### config.mk
export PLATFORM = ihp-sg13g2
export DESIGN_NAME = sop_eval_pipe
export DESIGN_NICKNAME = d
export VERILOG_FILES = /design/src/rtl/sop_eval_pipe.sv
export SDC_FILE = /design/constraint.sdc
export NUM_CORES = 1
export LEC_CHECK = 0
export ABC_AREA = 1
export BUFFER_PORTS_ARGS = -buffer_cell sg13g2_buf_4
export CORE_MARGIN = 25
export CORE_UTILIZATION = 45
export CTS_BUF_LIST = sg13g2_buf_16
export CTS_CLUSTER_SIZE = 6
export DETAILED_ROUTE_END_ITERATION = 8
export GPL_ROUTABILITY_DRIVEN = 0
export HOLD_SLACK_MARGIN = 0.02
export PLACE_DENSITY = 0.72
export SYNTH_ARGS = -nofsm -noshare
export SYNTH_HDL_FRONTEND = slang
export SYNTH_SLANG_ARGS = --single-unit
### constraint.sdc
create_clock -name clk -period 0.9 [get_ports clk]
set_input_delay 0.09 -clock clk [delete_from_list [all_inputs] [get_ports clk]]
set_output_delay 0.09 -clock clk [all_outputs]
set_load 0.01 [all_outputs]
### src/rtl/sop_eval_pipe.sv
// Programmable sum-of-products evaluator with a two-stage valid/ready pipeline.
// F = (OR of matching enable terms) AND NOT (OR of matching inhibit terms).
module sop_eval_pipe #(
  parameter int unsigned N_IN    = 5,
  parameter int unsigned N_TERMS = 4,
  localparam int unsigned IDX_W  = $clog2(N_TERMS)
) (
  input  logic               clk,
  input  logic               rst,
  input  logic               cfg_we,
  input  logic [IDX_W-1:0]   cfg_idx,
  input  logic [N_IN-1:0]    cfg_care,
  input  logic [N_IN-1:0]    cfg_pol,
  input  logic               cfg_inh,
  input  logic               cfg_en,
  input  logic               in_valid,
  output logic               in_ready,
  input  logic [N_IN-1:0]    in_vec,
  output logic               out_valid,
  input  logic               out_ready,
  output logic               out_f,
  output logic [N_TERMS-1:0] out_terms
);

  // Term configuration
  logic [N_TERMS-1:0][N_IN-1:0] care_q, care_d;
  logic [N_TERMS-1:0][N_IN-1:0] pol_q, pol_d;
  logic [N_TERMS-1:0]           inh_q, inh_d;
  logic [N_TERMS-1:0]           en_q, en_d;

  // Pipeline stages
  logic               s1_valid_q, s1_valid_d;
  logic               s1_f_q, s1_f_d;
  logic [N_TERMS-1:0] s1_m_q, s1_m_d;
  logic               s2_valid_q, s2_valid_d;
  logic               s2_f_q, s2_f_d;
  logic [N_TERMS-1:0] s2_m_q, s2_m_d;

  logic [N_TERMS-1:0] m_c;
  logic               f_c;
  logic               s2_load_c;
  logic               accept_c;

  assign s2_load_c = ~s2_valid_q | out_ready;
  assign in_ready  = ~s1_valid_q | s2_load_c;
  assign accept_c  = in_valid & in_ready;

  assign out_valid = s2_valid_q;
  assign out_f     = s2_f_q;
  assign out_terms = s2_m_q;

  // Term matches and decision from the config as registered before this edge
  always_comb begin
    m_c = '0;
    for (int j = 0; j < N_TERMS; j++) begin
      m_c[j] = en_q[j] & (&(~care_q[j] | ~(in_vec ^ pol_q[j])));
    end
    f_c = (|(m_c & ~inh_q)) & ~(|(m_c & inh_q));
  end

  // Config write; an out-of-range index matches no term and is dropped
  always_comb begin
    care_d = care_q;
    pol_d  = pol_q;
    inh_d  = inh_q;
    en_d   = en_q;
    for (int j = 0; j < N_TERMS; j++) begin
      if (cfg_we && (cfg_idx == IDX_W'(j))) begin
        care_d[j] = cfg_care;
        pol_d[j]  = cfg_pol;
        inh_d[j]  = cfg_inh;
        en_d[j]   = cfg_en;
      end
    end
  end

  // Pipeline next state: stage 2 loads when empty or draining, stage 1 refills in the same cycle
  always_comb begin
    s1_valid_d = s1_valid_q;
    s1_f_d     = s1_f_q;
    s1_m_d     = s1_m_q;
    s2_valid_d = s2_valid_q;
    s2_f_d     = s2_f_q;
    s2_m_d     = s2_m_q;
    if (s2_load_c) begin
      s2_valid_d = s1_valid_q;
      if (s1_valid_q) begin
        s2_f_d = s1_f_q;
        s2_m_d = s1_m_q;
      end
    end
    if (accept_c) begin
      s1_valid_d = 1'b1;
      s1_f_d     = f_c;
      s1_m_d     = m_c;
    end else if (s2_load_c) begin
      s1_valid_d = 1'b0;
    end
  end

  // State registers with synchronous reset
  always_ff @(posedge clk) begin
    if (rst) begin
      care_q     <= '0;
      pol_q      <= '0;
      inh_q      <= '0;
      en_q       <= '0;
      s1_valid_q <= 1'b0;
      s1_f_q     <= 1'b0;
      s1_m_q     <= '0;
      s2_valid_q <= 1'b0;
      s2_f_q     <= 1'b0;
      s2_m_q     <= '0;
    end else begin
      care_q     <= care_d;
      pol_q      <= pol_d;
      inh_q      <= inh_d;
      en_q       <= en_d;
      s1_valid_q <= s1_valid_d;
      s1_f_q     <= s1_f_d;
      s1_m_q     <= s1_m_d;
      s2_valid_q <= s2_valid_d;
      s2_f_q     <= s2_f_d;
      s2_m_q     <= s2_m_d;
    end
  end

endmodule

# Yosys cells after proc, flatten, opt, wreduce, memory -nomap -nowiden
# Index checks and enable logic that the tools add are counted.
[classes] n_eq_ne=3 mux=2 bitwise=30 n_reduce_logical=13
[op_table] op="inverter 5 bit" count=8
[op_table] op="bitwise OR 5 bit" count=4
[op_table] op="AND reduction 5 bit" count=4
[op_table] op="bitwise XOR 5 bit" count=4
[op_table] op="bitwise AND 4 bit" count=2
[op_table] op="OR reduction 4 bit" count=2
[op_table] op="bitwise AND 1 bit" count=6
[op_table] op="equality test 2 bit (second input constant)" count=2
[op_table] op="logical AND 1 bit" count=4
[op_table] op="inverter 4 bit" count=1
[op_table] op="inverter 1 bit" count=3
[op_table] op="equality test 2 x 1 -> 1 bit (second input constant)" count=1
[op_table] op="logical NOT 2 bit" count=1
[op_table] op="two-way mux 1 bit" count=2
[op_table] op="bitwise OR 1 bit" count=2
[op_table] op="AND reduction 2 bit" count=1
[op_table] op="nonzero test 2 bit" count=1
[word_totals] regBits=60 input_bits=24

# Longest topological paths before layout
# Gate-level depths: netlist of the first run.
[logic_depth] depth_word=9 ltp_mapped=11 ltp_nobuf=11

# Least setup slack after synthesis of the first run
# OpenSTA, ideal clock, no wires.
[synth_path] kind="reg-to-reg" startpoint="register pol_q[14] in the netlist's numbering" endpoint="register s1_f_q" t_arrival_ps=669 slack_ps=109 path_stages_with_launch=10 n_path_buf=0 path_cell_list="dfrbpq_1 -> nand2b_2 -> nand2_1 -> nand2_1 -> nor2_2 -> and2_2 -> nor2_2 -> nand2_2 -> nand2_2 -> a21oi_2"
[synth_between] elab_chain_cells=9 word_cells_on_any_way=11 cone_classes="8 x bitwise; 3 x reduce/logical"
[synth_lines] element="from (decl)" line="27" source="logic [N_TERMS-1:0][N_IN-1:0] pol_q, pol_d;"
[synth_lines] element="from (signal assigned)" line="116" source="pol_q <= pol_d;"
[synth_lines] element="bitwise XOR 5 bit (*)" line="56" source="m_c[j] = en_q[j] & (&(~care_q[j] | ~(in_vec ^ pol_q[j])));"
[synth_lines] element="inverter 5 bit (*)" line="56"
[synth_lines] element="bitwise OR 5 bit (*)" line="56"
[synth_lines] element="AND reduction 5 bit (*)" line="56"
[synth_lines] element="bitwise AND 1 bit (*)" line="56"
[synth_lines] element="bitwise AND 4 bit" line="58" source="f_c = (|(m_c & ~inh_q)) & ~(|(m_c & inh_q));"
[synth_lines] element="OR reduction 4 bit" line="58"
[synth_lines] element="inverter 1 bit" line="58"
[synth_lines] element="bitwise AND 1 bit (*)" line="58"
[synth_lines] element="to (signal assigned)" line="109" source="s1_f_q <= 1'b0;"
[synth_lines] element="to (signal assigned)" line="120" source="s1_f_q <= s1_f_d;"
[synth_lines] element="to (decl)" line="33" source="logic s1_f_q, s1_f_d;"
# Mark *: on every way between the ends. The rest lies on a longest branch, timed or not.
# A chain may end at the register's enable or synchronous reset.

# Worst setup path in the final report of the first run
# Ends and elaborated chain as after synthesis.

==> flow_summary.yaml, run 1 <==
critical_path:
  cp.arrival_ns: 0.98
  worstPathRequired_ns: 1.00
  r2r_cells: 9
  critPathKind: "register to register"
  worstReg2RegEnd: "s1_f_q$_SDFFE_PP0P_"
  cp-endpoint: "s1_f_q$_SDFFE_PP0P_"
  reg2reg_slack_ns: 0.02
  start_kind: "register"
  end_kind: "register"
  crit_start: "pol_q[14]$_SDFFE_PP0P_"
  path_max_fanout: 3
  r2r_start: "pol_q[14]$_SDFFE_PP0P_"
global_route:
  grt_util_metal4_pct: 0.0871
  antenna_found_initial: 0
  track_usage_pct: 5.45
  grt_max_degree: 17
  use_metal3_pct: 8.45
  grt_util_metal2_pct: 13.9
  grt_pass1_wl_um: 15800
  gr-total-overflow: 0
  busiest_layer: "Metal2"
  grt_pass1_vias: 2660
placement:
  io_buffer_count: 30
  dpl.hpwl_um: 7390
  place_inst: 450
cells_and_area:
  ff_latch_area_um2: 2940
  finalNonFillerCells: 475
  multi_input_area_um2: 1990
  area_delta_synth_final_pct: 34.8
  drive_gt1_share_pct: 21.1
  final_util_pct: 63.1
  fillerInstances: 594
  antennaDiodeCount: 0
  nets: 497
drt:
  metal2_length_um: 5240
  via_count: 2512
  wl_per_cell_um: 20.2
  wl_metal4_um: 299
  drc: 0
  drtPass1Iterations: 4
  wl_metal3_um: 4070
  drtIter0Drc: 95
  drt-total-wl_um: 9600
  via_per_inst: 5.29
  ant_nets: 0
flow_run:
  maxCapViolations: 0
logic_synthesis:
  syn-cell-area_um2: 5400
  synth_top_area_share_pct: 54.5
  synth_seq_area_share_pct: 54.5
  synthFlopType: "dfrbpq_1"
  synth_top_area_cell: "dfrbpq_1"
  ys_seq_elements: 60
  synthTopCellsByArea: "dfrbpq_1, a21oi_1, o21ai_1"
  ys_warn_count: 1
  ys_types: 26
  synthTopCellsByCount: "a21oi_1, dfrbpq_1, o21ai_1"
  yosysMostFrequentCell: "a21oi_1"
  syn_avg_cell_area_um2: 15.6
  syn_inst: 346
floorplanning:
  start_util_pct: 46.8
  num_rows: 28
  die_x_um: 160
  die_h_um: 160
  ios: 31
  core_area_um2: 11500
  dieArea_um2: 25400
  taps: 0
min_path:
  min_path_cells: 3
  holdCritPathClass: "primary input to register"
sta:
  hold_viol: 0
  drv_fanout: 1
  period_share_pct: 98.1
  hold-worst-slack_ns: 0.0741
  worst-slew-pin-transition_ns: 0.202
  finalSetupViolCount: 0
  max_freq_mhz: 1130
  drv_slew: 0
  tns_ns: 0
  slew_headroom_pct: 91.9
  grt_setup_unrepaired: "true"
  finalClockSkew_ns: 0.0135
  finalCriticalPeriod_ns: 0.883
clock_tree:
  numCtsBuffers: 17
  cts_max_level: 4
  cts_max_path_buffers: 2
  clkLatencyLatePin_ns: 0.22
  cts_root_buf: "buf_16"
  path_clk_slew_ns: 0.02
  cts_tree: "done"
  clock_sinks: 60
pwr:
  p_switching_w: 0.00129
  p_int_w: 0.00672
  seqPwrFrac_pct: 47.9
  power.share.clock_pct: 46.3
  peakVddDrop_v: 0.0138
  p_comb_share_pct: 5.8
  power_w: 0.00802
  powerDensity_nw_per_um2: 1100
  leakage_nw: 316
  swShare_pct: 16.1
outcome:
  status: "finished, violations left"
  failed_checks: "max-fanout violations"
## state kept, by name, summed over array words and instances, names as in the netlist
register and flops:
en_q 4, out_terms 4, s1_valid_q 1, pol_q 20, out_f 1, s1_f_q 1
s1_m_q 4, care_q 20, inh_q 4, out_valid 1
## cells in the final DEF (no fill, tap or decap), types with 5 or more instances in the layout
master    instances
o21ai_1          60
tiehi            60
nor2_2           14
nand2_1          21
buf_1            26
nand2_2          13
buf_2             5
dfrbpq_1         57
a21oi_1          67
nand3_1           8
buf_4            31
inv_1            55
buf_16           17
## worst max-delay path, stage by stage, from the launching register on
cell	delay, ns
dfrbpq_1	0.18
nand2b_2	0.11
nand2_1	0.05
nand2_2	0.06
nor2_2	0.07
and2_2	0.12
nor2_2	0.04
nand2_2	0.03
nand2_2	0.05
a21oi_2	0.06
## metal layers
layer	vias to the layer above	share of wire, %
Metal1	1371	-
Metal4	0	3.1
Metal3	41	42
Metal2	1100	55
Metal5	-	0
## final cells by class
cell class                 count  share of cell area (%)
sequential                    60                    40.5
multi-input combinational    211                    27.3
timing repair buffer          67                    10.9
clock buffer                  17                    10.6
tie                           60                    5.99
inverter                      56                    4.41
clock inverter                 4                   0.299
## power by group through the flow
| stage | clock, W | sequential, W | combinational [W] |
|---|---|---|---|
| final | 0.00371 | 0.00384 | 0.000467 |
| after global placement | 0 | 0.00386 | 0.000443 |
| after CTS | 0.00375 | 0.00384 | 0.000458 |
| after floorplan | 0 | 0.00385 | 0.000267 |
| after global routing | 0.00387 | 0.00385 | 0.000529 |
| after detailed placement | 0 | 0.00386 | 0.000451 |
## what timing repair did
item | 4_1_cts | 5_1_grt
setup endpoints to repair | 1 | 2
hold buffers | 1 | 0
pin swaps | 1 | 5
gates resized for setup | 1 | 10
setup buffers | 0 | 3
endpoints found under the hold margin | 2 | 0
## worst min path at each step
| stage | to | startpoint | slack, ns |
|---|---|---|---|
| after global routing | care_q[2]$_SDFFE_PP0P_ | cfg_care[2] | 0.06 |
| after floorplan | out_valid$_SDFFE_PP0P_ | rst | 0.14 |
| after CTS | pol_q[19]$_SDFFE_PP0P_ | cfg_pol[4] | 0.06 |
| after global placement | out_valid$_SDFFE_PP0P_ | rst | 0.22 |
| final | pol_q[19]$_SDFFE_PP0P_ | cfg_pol[4] | 0.07 |
| after detailed placement | out_valid$_SDFFE_PP0P_ | rst | 0.23 |
## kinds of logic (layout without fill, tap and decap cells)
family | Yosys count | after routing | share of synthesized area [%]
buf+inv | 74 | 144 | 9.04
xor+xnor | 5 | 5 | 1.34
other cells | 1 | 60 | 0.134
compound gates | 131 | 131 | 22.3
flops | 60 | 60 | 54.5
simple gates | 75 | 75 | 12.8
## stage by stage
step	cell area, um^2	setup slack [ns]
after floorplan	5830	0.109
after global placement	6410	0.0336
after detailed placement	6410	0.0105
after CTS	7220	-0.00671
after global routing	7280	-0.0334
final	7280	0.0172
Power figures use the tool's default switching activity.
==> run 2, diff against run 1 <==
BUFFER_PORTS_ARGS = default   (was -buffer_cell sg13g2_buf_4)
CORE_UTILIZATION = 62   (was 45)
DONT_BUFFER_PORTS = 1   (was default)
PLACE_DENSITY = 0.89   (was 0.72)
==> flow_summary.yaml, run 2 (synthesis gave the netlist of run 1 again) <==
sta:
  drv_fanout: 1
  hold_viol: 0
  period_share_pct: 102
  finalClockSkew_ns: 0.00657
  finalSetupViolCount: 2
  worst-slew-pin-transition_ns: 0.172
  max_freq_mhz: 1090
  tns_ns: -0.0320
  drv_slew: 0
  slew_headroom_pct: 93.1
  finalCriticalPeriod_ns: 0.917
  fin_ws_ns: -0.0167
  grt_setup_unrepaired: "true"
min_path:
  holdCritPathClass: "primary input to register"
  hold_start: "cfg_inh"
  hold_end: "inh_q[0]$_SDFFE_PP0P_"
  min_path_cells: 2
cells_and_area:
  nets: 473
  drive_gt1_share_pct: 15.1
  reg_top3: "care_q x20, pol_q x20"
  antennaDiodeCount: 0
  fillerInstances: 276
  area_delta_synth_final_pct: 29.0
  finalInstanceArea_um2: 6960
  final_common_cell: "a21oi_1"
  layout_common_cells: "a21oi_1, o21ai_1, tiehi, dfrbpq_1, inv_1"
pwr:
  swShare_pct: 16.1
  power.share.clock_pct: 46.6
  p_int_w: 0.00668
  power_w: 0.00797
  peakVddDrop_v: 0.00742
  seqPwrFrac_pct: 48.3
  p_switching_w: 0.00129
  powerDensity_nw_per_um2: 1140
  p_comb_share_pct: 5.2
  leakage_nw: 155
critical_path:
  r2r_cells: 10
  worstPathRequired_ns: 0.99
  end_kind: "register"
  start_kind: "register"
  reg2reg_slack_ns: -0.02
  r2r_start: "pol_q[6]$_SDFFE_PP0P_"
  critPathKind: "register to register"
  worstReg2RegEnd: "s1_f_q$_SDFFE_PP0P_"
  path_max_fanout: 2
  cp.arrival_ns: 1.01
clock_tree:
  cts_root_buf: "buf_16"
  clkLatencyLatePin_ns: 0.21
  cts_max_level: 4
  numCtsBuffers: 17
  clock_sinks: 60
  cts_tree: "done"
  path_clk_slew_ns: 0.02
  cts_max_path_buffers: 2
floorplanning:
  taps: 0
  core_area_um2: 8400
  die_x_um: 143
  die_h_um: 143
  start_util_pct: 64.2
  ios: 31
  num_rows: 24
  dieArea_um2: 20500
placement:
  placed_cell_area_um2: 5910
  io_buffer_count: 0
  dpl.hpwl_um: 6860
global_route:
  grt_pass1_vias: 2690
  gr-total-overflow: 0
  grt_max_degree: 17
  antenna_found_initial: 0
  track_usage_pct: 7.77
  grt_pass1_wl_um: 17200
flow_run:
  maxCapViolations: 0
drt:
  drc: 0
  drtIter0Drc: 272
  wl_per_cell_um: 23.9
  via_count: 2681
  via_per_inst: 5.94
  drtPass1Iterations: 4
  ant_nets: 0
  drt-total-wl_um: 10800
outcome:
  status: "finished, violations left"
  failed_checks: "max-fanout violations, negative setup slack"
[run 2: worst max-delay path, stage by stage (launching register included)]
cell	delay [ns]
dfrbpq_1	0.19
inv_2	0.05
nand2b_1	0.09
nand2_2	0.06
nand2_2	0.05
nor2_2	0.07
and2_2	0.12
nor2_2	0.04
nand2_2	0.04
nand2_2	0.05
a21oi_2	0.05
[run 2: worst max-delay path by stage]
stage,from,end,slack [ns],cells after the start
after floorplan,pol_q[14]$_SDFFE_PP0P_,s1_f_q$_SDFFE_PP0P_,0.11,9
after global placement,pol_q[19]$_SDFFE_PP0P_,s1_f_q$_SDFFE_PP0P_,0.04,11
after detailed placement,pol_q[16]$_SDFFE_PP0P_,s1_f_q$_SDFFE_PP0P_,0.01,11
after CTS,pol_q[16]$_SDFFE_PP0P_,s1_f_q$_SDFFE_PP0P_,0.004,11
after global routing,pol_q[15]$_SDFFE_PP0P_,s1_m_q[3]$_SDFFE_PP0P_,-0.06,9
final,pol_q[6]$_SDFFE_PP0P_,s1_f_q$_SDFFE_PP0P_,-0.02,10
[run 2: final cells by class]
cell class / instances / area (um^2) / area share, %
multi-input cells: 211 / 1980 / 28.4
clock buffers: 17 / 771 / 11.1
inverters: 56 / 321 / 4.61
flip-flops and latches: 60 / 2940 / 42.3
clock inverters: 4 / 21.8 / 0.313
tie cells: 60 / 435 / 6.25
repair buffers: 43 / 492 / 7.06
[run 2: what timing repair did]
item | in CTS | in global routing
gates resized for setup | 1 | 8
setup buffers | 0 | 1
hold endpoints to repair | 32 | 1
hold buffers | 13 | 1
pin swaps | 1 | 6
endpoints found under the setup margin | 1 | 3
[run 2: layer usage]
metal	wire length [um]	track usage [%]	up-vias
Metal1	-	-	1327
Metal2	5710	20.8	1214
Metal3	4280	11.0	140
Metal4	799	0.621	0
Metal5	0	0	-
[run 2: power by group through the flow]
stage	Clock, W	Combinational (W)	Sequential [W]
6_report	0.00371	0.000414	0.00385
5_1_grt	0.00386	0.000461	0.00385
4_1_cts	0.00374	0.000385	0.00384
3_5_place_dp	0	0.000333	0.00387
3_3_place_gp	0	0.000321	0.00386
2_1_floorplan	0	0.000267	0.00385
[run 2: through the flow]
stage / utilization (%) / cells / hold WS, ns / setup slack (ns)
CTS: 82.3 / 449 / 0.0201 / 0.00416
finish: 82.9 / 451 / 0.0261 / -0.0167
global route: 82.9 / 451 / 0.0210 / -0.0588
global placement: 70.3 / 415 / 0.148 / 0.0431
floorplan: - / 405 / 0.143 / 0.109
detailed placement: 70.3 / 415 / 0.154 / 0.0108
==> run 3, diff against run 2 <==
--- a/config.mk
+++ b/config.mk
@@ -9,3 +9,3 @@
 export CORE_MARGIN = 25
-export CORE_UTILIZATION = 62
+export CORE_UTILIZATION = 55
 export CTS_BUF_LIST = sg13g2_buf_16
@@ -16,3 +16,3 @@
 export HOLD_SLACK_MARGIN = 0.02
-export PLACE_DENSITY = 0.89
+export PLACE_DENSITY = 0.81
 export SYNTH_ARGS = -nofsm -noshare
==> constraint.sdc (replaced) <==
create_clock -name clk -period 0.9 [get_ports clk]
set_input_delay 0.045 -clock clk [delete_from_list [all_inputs] [get_ports clk]]
set_output_delay 0.045 -clock clk [all_outputs]
set_load 0.01 [all_outputs]
==> flow_summary.yaml, run 3 (synthesis gave the netlist of run 1 again) <==
sta:
  slew_headroom_pct: 87.2
  finalSetupViolCount: 0
  finalCriticalPeriod_ns: 0.872
  drv_slew: 0
  period_share_pct: 96.9
  tns_ns: 0
  worst-slew-pin-transition_ns: 0.322
  hold_viol: 0
  max_freq_mhz: 1150
  drv_fanout: 1
  finalClockSkew_ns: 0.0175
  grt_setup_unrepaired: "true"
placement:
  dpl.hpwl_um: 7320
  io_buffer_count: 0
cells_and_area:
  area_delta_synth_final_pct: 30.3
  final_util_pct: 75.6
  layout_common_cells: "a21oi_1, o21ai_1, tiehi, dfrbpq_1, inv_1"
  reg_top3: "care_q x20, pol_q x20"
  antennaDiodeCount: 0
  final_common_cell: "a21oi_1"
  drive_gt1_share_pct: 16.0
  nets: 478
drt:
  via_count: 2529
  drtIter0Drc: 182
  drtPass1Iterations: 4
  ant_nets: 0
  drc: 0
  via_per_inst: 5.55
  drt-total-wl_um: 9790
  wl_per_cell_um: 21.5
floorplanning:
  die_x_um: 149
  start_util_pct: 58.0
  die_h_um: 149
  ios: 31
  dieArea_um2: 22200
  num_rows: 25
  core_area_um2: 9300
  taps: 0
global_route:
  grt_pass1_wl_um: 15600
  gr-total-overflow: 0
  track_usage_pct: 6.46
  antenna_found_initial: 0
  grt_max_degree: 17
  grt_pass1_vias: 2524
critical_path:
  start_kind: "register"
  cp.arrival_ns: 0.97
  critPathKind: "register to register"
  path_max_fanout: 3
  reg2reg_slack_ns: 0.03
  worstPathRequired_ns: 1.00
  end_kind: "register"
clock_tree:
  numCtsBuffers: 17
  cts_tree: "done"
  cts_max_path_buffers: 2
  clock_sinks: 60
  cts_root_buf: "buf_16"
  cts_max_level: 4
  path_clk_slew_ns: 0.02
  clkLatencyLatePin_ns: 0.22
pwr:
  peakVddDrop_v: 0.0111
  leakage_nw: 201
  powerDensity_nw_per_um2: 1130
flow_run:
  maxCapViolations: 0
outcome:
  failed_checks: "max-fanout violations"
  status: "finished, violations left"
min_path:
  holdCritPathClass: "primary input to register"
==> run 3: power breakdown <==
group / internal [W] / switching, W / total, W
clock: 0.00273 / 0.000966 / 0.00369
combinational: 0.000167 / 0.000243 / 0.000411
sequential: 0.00379 / 0.0000549 / 0.00384
==> run 3: metrics by stage <==
stage | instance area [um^2] | worst slack, ns | total power, W | hold slack (ns) | cells
after floorplan | 5830 | 0.109 | 0.00412 | 0.0977 | 405
after global placement | 5940 | 0.0103 | 0.00419 | 0.0997 | 419
after detailed placement | 5940 | -0.00296 | 0.00421 | 0.101 | 419
after CTS | 6970 | 0.0132 | 0.00798 | 0.0285 | 454
after global routing | 7030 | -0.0355 | 0.00818 | 0.0473 | 456
final | 7030 | 0.0277 | 0.00795 | 0.0273 | 456
==> run 3: layout make-up <==
type	count	area [um^2]
clock buffer	17	771
clock inverter	4	21.8
fill	372	2270
inverter	56	321
multi-input combinational	211	2010
sequential	60	2950
tie	60	435
timing repair buffer	48	528
==> run 3: worst max-delay path, cell delays in order, from the launching register on <==
cell and delay [ns]:
dfrbpq_1 0.19, o21ai_1 0.10, a21oi_1 0.06, nor2_2 0.09, nor2b_2 0.14, nor2_2 0.05
nand2_2 0.03, nand2_2 0.05, a21oi_2 0.05
==> run 3: per-layer routing <==
| metal | global-route usage [%] | wire length, um |
|---|---|---|
| Metal4 | 0 | 283 |
| Metal5 | 0 | 0 |
| Metal3 | 9.32 | 3960 |
| Metal2 | 17.5 | 5550 |
==> run 3: worst paths after layout <==
check / cells after the start / endpoint / startpoint
worst max-delay path: 8 / s1_f_q$_SDFFE_PP0P_ / pol_q[17]$_SDFFE_PP0P_
worst min-delay path: 2 / out_valid$_SDFFE_PP0P_ / out_ready
worst max register to register: 8 / s1_f_q$_SDFFE_PP0P_ / pol_q[17]$_SDFFE_PP0P_
worst min register to register: 2 / care_q[1]$_SDFFE_PP0P_ / care_q[1]$_SDFFE_PP0P_
==> run 3: what timing repair did <==
| item | CTS | global route |
|---|---|---|
| resized for setup | 1 | 16 |
| cloned | 0 | 0 |
| setup buffers | 0 | 2 |
| hold buffers | 14 | 0 |
| endpoints found under the setup margin | 1 | 6 |
| endpoints found under the hold margin | 50 | 0 |
| pin swaps | 0 | 6 |
